===== config.mk =====
export PLATFORM = asap7
export DESIGN_NAME = spi_xfer_ctrl
export DESIGN_NICKNAME = d
export VERILOG_FILES = /design/src/rtl/spi_xfer_ctrl.sv
export SDC_FILE = /design/constraint.sdc
export NUM_CORES = 1
export LEC_CHECK = 0
export ABC_CLOCK_PERIOD_IN_PS = 257
export BUFFER_PORTS_ARGS = -buffer_cell BUFx2_ASAP7_75t_R
export CAP_MARGIN = 30
export CORE_ASPECT_RATIO = 1.1
export CORE_UTILIZATION = 40
export CORNER = BC
export DETAILED_ROUTE_END_ITERATION = 10
export GPL_TIMING_DRIVEN = 0
export HOLD_SLACK_MARGIN = 2.0
export PLACE_DENSITY = 0.68
export RECOVER_POWER = 100
export SYNTH_ARGS = -nofsm -noshare
export SYNTH_HDL_FRONTEND = slang
export SYNTH_SLANG_ARGS = --single-unit

===== constraint.sdc =====
# times in ps, capacitances in fF
create_clock -name clk -period 257 [get_ports clk]
set_input_delay 25.7 -clock clk [delete_from_list [all_inputs] [get_ports clk]]
set_output_delay 25.7 -clock clk [all_outputs]
set_load 10 [all_outputs]

===== src/rtl/spi_xfer_ctrl.sv =====
// SPI mode-0 transaction controller: accepts a word and bit length, drives the
// clk_div start/n_pulses pair, shifts MOSI out MSB-first and captures MISO.
module spi_xfer_ctrl #(
  parameter int  SPI_MAXLEN = 16,
  localparam int LW         = $clog2(SPI_MAXLEN) + 1,
  localparam int NW         = LW + 1
) (
  input  logic                  clk,
  input  logic                  rst,
  input  logic                  tx_valid,
  output logic                  tx_ready,
  input  logic [SPI_MAXLEN-1:0] tx_data,
  input  logic [LW-1:0]         tx_len,
  output logic                  rx_valid,
  output logic [SPI_MAXLEN-1:0] rx_data,
  output logic                  busy,
  output logic                  start,
  output logic [NW-1:0]         n_pulses,
  input  logic                  spi_clk,
  output logic                  cs_n,
  output logic                  mosi,
  input  logic                  miso
);

  typedef enum logic [2:0] {IDLE, SETUP, SHIFT, HOLD, DONE} state_e;

  state_e                state_q;
  logic [SPI_MAXLEN-1:0] tx_sr_q;
  logic [SPI_MAXLEN-1:0] rx_sr_q;
  logic [SPI_MAXLEN-1:0] rx_data_q;
  logic [LW-1:0]         len_q;
  logic [LW-1:0]         cnt_q;
  logic [NW-1:0]         n_pulses_q;
  logic                  spi_clk_q;
  logic                  start_q;
  logic                  cs_n_q;
  logic                  mosi_q;
  logic                  rx_valid_q;

  logic [LW-1:0]         len_in;
  logic [LW-1:0]         cnt_nxt;
  logic [SPI_MAXLEN-1:0] tx_aligned;
  logic                  rise;
  logic                  fall;

  // NOTE: every variable written in always_comb gets a default first so no latch is inferred.
  always_comb begin
    len_in     = (tx_len > LW'(SPI_MAXLEN)) ? LW'(SPI_MAXLEN) : tx_len;
    tx_aligned = tx_data << (LW'(SPI_MAXLEN) - len_in);
    cnt_nxt    = cnt_q + LW'(1);
    rise       = spi_clk & ~spi_clk_q;
    fall       = ~spi_clk & spi_clk_q;
  end

  // The word is stored MSB-aligned so the next bit to send is always at the top.
  // NOTE: sequential state uses non-blocking assignments so all registers update together.
  always_ff @(posedge clk or negedge rst) begin
    if (!rst) begin
      state_q    <= IDLE;
      tx_sr_q    <= '0;
      rx_sr_q    <= '0;
      rx_data_q  <= '0;
      len_q      <= '0;
      cnt_q      <= '0;
      n_pulses_q <= '0;
      spi_clk_q  <= 1'b0;
      start_q    <= 1'b0;
      cs_n_q     <= 1'b1;
      mosi_q     <= 1'b0;
      rx_valid_q <= 1'b0;
    end else begin
      spi_clk_q  <= spi_clk;
      rx_valid_q <= 1'b0;
      case (state_q)
        IDLE: begin
          if (tx_valid) begin
            rx_sr_q    <= '0;
            cnt_q      <= '0;
            len_q      <= len_in;
            n_pulses_q <= {len_in, 1'b0};
            if (len_in == '0) begin
              rx_valid_q <= 1'b1;
              rx_data_q  <= '0;
              state_q    <= DONE;
            end else begin
              cs_n_q  <= 1'b0;
              mosi_q  <= tx_aligned[SPI_MAXLEN-1];
              tx_sr_q <= tx_aligned << 1;
              state_q <= SETUP;
            end
          end
        end
        SETUP: begin
          start_q <= 1'b1;
          state_q <= SHIFT;
        end
        SHIFT: begin
          if (rise) begin
            rx_sr_q <= {rx_sr_q[SPI_MAXLEN-2:0], miso};
          end else if (fall) begin
            cnt_q <= cnt_nxt;
            // Dropping start on the last fall keeps clk_div from adding a toggle.
            if (cnt_nxt == len_q) begin
              start_q <= 1'b0;
              state_q <= HOLD;
            end else begin
              mosi_q  <= tx_sr_q[SPI_MAXLEN-1];
              tx_sr_q <= tx_sr_q << 1;
            end
          end
        end
        HOLD: begin
          cs_n_q     <= 1'b1;
          mosi_q     <= 1'b0;
          rx_valid_q <= 1'b1;
          rx_data_q  <= rx_sr_q;
          state_q    <= DONE;
        end
        DONE:    state_q <= IDLE;
        default: state_q <= IDLE;
      endcase
    end
  end

  assign tx_ready = (state_q == IDLE);
  assign busy     = (state_q != IDLE);
  assign start    = start_q;
  assign n_pulses = n_pulses_q;
  assign cs_n     = cs_n_q;
  assign mosi     = mosi_q;
  assign rx_valid = rx_valid_q;
  assign rx_data  = rx_data_q;

endmodule


=== After elaboration in Yosys (flattened, before gate mapping) ===
Index checks and enable logic that the tools add are counted.

* Register bits after elaboration: 66
* Output and inout port bits: 28
* Word-level logic and storage cells: 86

* Add/subtract/negate cells: 2
* Magnitude comparators: 1
* Equality and inequality tests: 12
* Shift-type cells: 1
* Muxes and demuxes: 39
* Bitwise operators: 4
* Reduce and logical (&&, ||, !) cells: 16

{| class="wikitable"
|+ Operator list
! operator !! count
|-
| 16-bit two-way mux || 9
|-
| 16-bit case mux with 2 select lines || 3
|-
| 5-bit two-way mux || 4
|-
| 16-bit by 5-bit << shifter with 16-bit output || 1
|-
| 3-bit two-way mux || 5
|-
| 2-bit != test (second input constant) || 7
|-
| 1-bit two-way mux || 12
|-
| 3-bit case mux with 4 select lines || 1
|-
| 4-bit AND reduction || 3
|-
| 6-bit AND reduction || 2
|-
| 5-bit case mux with 2 select lines || 1
|-
| 3-bit AND reduction || 3
|-
| 3-bit by 2-bit equality test with 1-bit output (second input constant) || 2
|-
| 1-bit case mux with 2 select lines || 3
|-
| 2-bit nonzero test || 3
|-
| 3-bit nonzero test || 2
|-
| 5-bit by 1-bit adder with 5-bit output (second input constant) || 1
|-
| 5-bit equality test || 1
|-
| 5-bit > comparator (second input constant) || 1
|-
| 5-bit logical NOT || 1
|-
| 5-bit subtractor (first input constant) || 1
|-
| 3-bit by 1-bit equality test with 1-bit output (second input constant) || 1
|-
| 3-bit logical NOT || 1
|-
| 1-bit case mux with 3 select lines || 1
|-
| other kinds (4) || 6
|}

=== Longest topological paths before layout ===
* Depth in word-level cells: 7
* Depth in mapped cells: 10

=== Worst setup path before layout ===
OpenSTA, ideal clock, no wires.

* Path kind: reg-to-reg
* Start point: register state_q[1]
* End point: register tx_sr_q[14]
* Arrival time: 226.8 ps
* Data required time: 242.3 ps
* Path slack: 15.5 ps
* Cell stages (with the launch flop): 9
* Buffers on the path: 2
* Path through: DFFASRHQNx1 -> AND3x1 -> BUFx6f -> INVx1 -> OR2x6 -> AND3x1 -> BUFx6f -> OA21x2 -> AO22x2

* Longest elaborated chain between the ends: 3

{| class="wikitable"
|+ RTL lines
! what !! RTL line !! source
|-
| start: declaration || 27 || <nowiki>state_e state_q;</nowiki>
|-
| start signal: assignment || 59 || <nowiki>state_q <= IDLE;</nowiki>
|-
| start signal: assignment || 84 || <nowiki>state_q <= DONE;</nowiki>
|-
| start signal: assignment || 89 || <nowiki>state_q <= SETUP;</nowiki>
|-
| 3-bit logical NOT (*) || - ||
|-
| net tx_ready || 11 || <nowiki>output logic tx_ready,</nowiki>
|-
| 2-bit != test (no source line) / 2-bit nonzero test (equally long branches) || - ||
|-
| 6-bit AND reduction (no source line) || - ||
|-
| end signal: assignment || 88 || <nowiki>tx_sr_q <= tx_aligned << 1;</nowiki>
|-
| end signal: assignment || 108 || <nowiki>tx_sr_q <= tx_sr_q << 1;</nowiki>
|-
| end: declaration || 28 || <nowiki>logic [SPI_MAXLEN-1:0] tx_sr_q;</nowiki>
|}

Mark *: on every way through the listed nets, which the timed path passes. The rest lies on a longest branch.
A chain may end at the register's enable or synchronous reset.

=== Final worst setup path ===
* Start point: register cnt_q[1]
* End point: register tx_sr_q[14]

* Longest elaborated chain between the ends: 4

{| class="wikitable"
|+ RTL lines
! what !! RTL line !! source
|-
| start: declaration || 32 || <nowiki>logic [LW-1:0] cnt_q;</nowiki>
|-
| start signal: assignment || 101 || <nowiki>cnt_q <= cnt_nxt;</nowiki>
|-
| 5-bit by 1-bit adder with 5-bit output || 50 || <nowiki>cnt_nxt = cnt_q + LW'(1);</nowiki>
|-
| 5-bit equality test || 103 || <nowiki>if (cnt_nxt == len_q) begin</nowiki>
|-
| 2-bit != test (no source line) || - ||
|-
| 6-bit AND reduction (no source line) || - ||
|}

No other way between the ends.

==> out/results.txt <==
Status = completed
Worst vdd ir = 0.00639 V
Via count = 4325
Max Slew Vio Count = 0
Total GRT Usage = 0.0736
Final Total Pwr = 1.89 mW
YS warnings = 1
Core footprint = 142 um^2
Resize count post-CTS = 0
Global-route wire length before repair = 1870 um
Largest net degree at the start of global routing = 66
Tcrit/Tclk final = 0.959
Hpwl dp = 867 um
Critical Path End Type = flip-flop
Critical path type = flip-flop to flip-flop
Ratio of cells with drive above 1 in the final layout = 0.330
Layer carrying the most global-route usage = M2
Syn avg cell area = 0.144 um^2
RSZ-0062 raised after global routing = no
Final Wtd Congestion = 0.530
Hold crit path type = input pin to asynchronous set/reset pin
Port Buffers = 51
Die ar. = 198 um^2
Critical Path RT = 290 ps
Die height = 14.7 um
Footprint of the multi-input gates = 28.8 um^2
Max-slew headroom at the worst pin = 0.641
Area contributors post-synth = DFFASRHQNx1 42%, OAI22x1 8.0%, OA21x2 5.6%, AND3x1 4.5%, AO21x1 4.5%
Final core utilization = 0.490
Post-CTS Hold Fix Bufs = 5
Cells after synthesis = 405
Ant diodes = 0
Max Freq = 4.06 GHz
Initial Utilization = 0.410
Max Cap Viol = 0
Slew @ Worst Pin = 115 ps
M3 Usage GRT = 0.145
Fin. Hold Viols = 0
Async SR Flop Fraction = 1.00
Clk Latency, worst-skew pair = 48 ps
Drt total wl = 1150 um
Power Density = 27100 nW/um^2
Layout area overhead = 19.7%
Die width = 13.5 um
Lkg Pwr = 32.2 nW
# IOs = 54
H-tree Lvls = 3
Vias in the first global route = 3989
Starting DRC count in detailed routing = 83
M2 usage = 0.170
CTS tree = done
Clk buf depth = 2
Final net count = 564
Final ANT Viol Nets = 0
Clock skew = 3.86 ps
Vias per cell = 6.81
Clock sink count = 65
Row count = 46
# setup viols final = 0
Critical path launch point type = flip-flop
Setup repair bufs after CTS = 0
Avg WL per Cell = 1.81 um
Top-count cell post-synth = DFFASRHQNx1
Critical Path Fanout Max = 10
DRC = 0
Ys flop type = DFFASRHQNx1
Post-synth top cells = 65 x DFFASRHQNx1, 54 x INVx1, 32 x OA21x2, 32 x OAI22x1
Critical Path AT = 280 ps
Reg area = 24.6 um^2
Remaining Overflow, GRT = 0
Root Buffer = BUFx4
CTS Buf Count = 9
Count of cell types in the netlist = 40
Pre-antenna DRT Iters = 4
Minimum clock period = 247 ps
#FFs+latches synth = 65
Yosys top cell area share = 0.423
Register area share after synthesis = 0.423
TNS Setup = 0 ps
Mapped Area = 58.2 um^2
Post-synth top area cell = DFFASRHQNx1
Clk pin slew, worst setup/hold paths = 19 ps
Filler Cell Count = 715
GR Layer Usage M4 = 0.0226
## path summary, 6_finish.rpt
| path | from | endpoint | slack (ps) | cells after the start |
|---|---|---|---|---|
| worst min register to register | rx_data[10] | rx_data[10] | 39 | 1 |
| worst max-delay path | cnt_q[1] | tx_sr_q[14] | 10 | 8 |
| worst min-delay path | rst | rx_data[3] | 4 | 2 |
| min in group clk | tx_len[2] | n_pulses[3] | 4 | 3 |
| worst max register to register | cnt_q[1] | tx_sr_q[14] | 10 | 8 |
| max in group asynchronous | rst | cs_n | 134 | 3 |
## worst max-delay path: stages (launching register included)
cell and delay, ps:
DFFASRHQNx1 59, OR3x1 35, INVx1 15, OR3x1 16
AO211x2 29, AND3x1 25, BUFx6f 17, OA21x2 16
AO22x2 15
## area by class of cell
type                    count  share of cell area
clock buffers              10              0.0165
well taps                  92              0.0385
flip-flops and latches     65               0.353
clock inverters             6              0.0113
inverters                  55              0.0347
tie cells                  66              0.0414
plain buffers              23              0.0301
multi-input cells         260               0.414
repair buffers             58              0.0606
## routing by layer
metal  part of all wire  wire (um)
M2                 0.39        447
M3                 0.49        565
M4                0.092        105
M5                0.024         28
M6                    0          0
M7                    0          0
## flip-flops by register name (all words and copies together), names as in the netlist
signal	cells
tx_sr_q	15
rx_sr_q	16
n_pulses	5
rx_data	16
cs_n	1
mosi	1
start	1
cnt_q	5
rx_valid	1
spi_clk_q	1
state_q	3
## report_power, final
group	leakage, nW	internal [mW]	switching (mW)	total [mW]
clock network	1.37	0.127	0.163	0.290
registers	6.98	0.467	0.0894	0.557
logic	23.8	0.423	0.621	1.04
total	32.2	1.02	0.873	1.89
## cells by family after synthesis
| kind of cell | share of synthesized area |
|---|---|
| buffers and inverters | 0.0788 |
| AOI/OAI and AO/OA | 0.293 |
| other | 0.00150 |
| and+or+nand+nor | 0.184 |
| xor gates and xnor gates | 0.0195 |
| DFF | 0.423 |
## per-stage QoR
stage | setup WS, ps | hold slack (ps) | std cells | area, um^2
2_1_floorplan | 15.5 | -0.0917 | 469 | 61.0
3_3_place_gp | 20.9 | 34.0 | 612 | 67.4
3_5_place_dp | 19.6 | 34.1 | 612 | 67.4
4_1_cts | 13.6 | 3.24 | 633 | 69.8
5_1_grt | 5.47 | 2.23 | 635 | 69.7
6_report | 10.4 | 3.71 | 635 | 69.7
## cell usage in the layout (no fill, tap or decap), types with 2 or more instances in the layout
master       instances
BUFx2               70
DFFASRHQNx1         65
TIEHIx1             65
INVx1               54
OA21x2              32
OAI22x1             32
AND3x1              30
AO21x1              30
OR3x1               18
OR2x2               16
AND2x2              13
AO32x1              12
NAND2x1             11
BUFx4                9
AO221x1              8
NOR2x1               7
AOI21x1              6
BUFx3                5
OA211x2              5
AOI22x1              4
XOR2x2               4
OR4x1                4
AND4x1               4
BUFx6f               3
BUFx4f               3
NOR3x1               3
AOI211x1             3
OAI21x1              3
INVx5                3
NAND3x1              2
XNOR2x2              2
NAND3x2              2
OA22x2               2
AO22x2               2
Note: power is estimated with default switching activity, not from simulation.
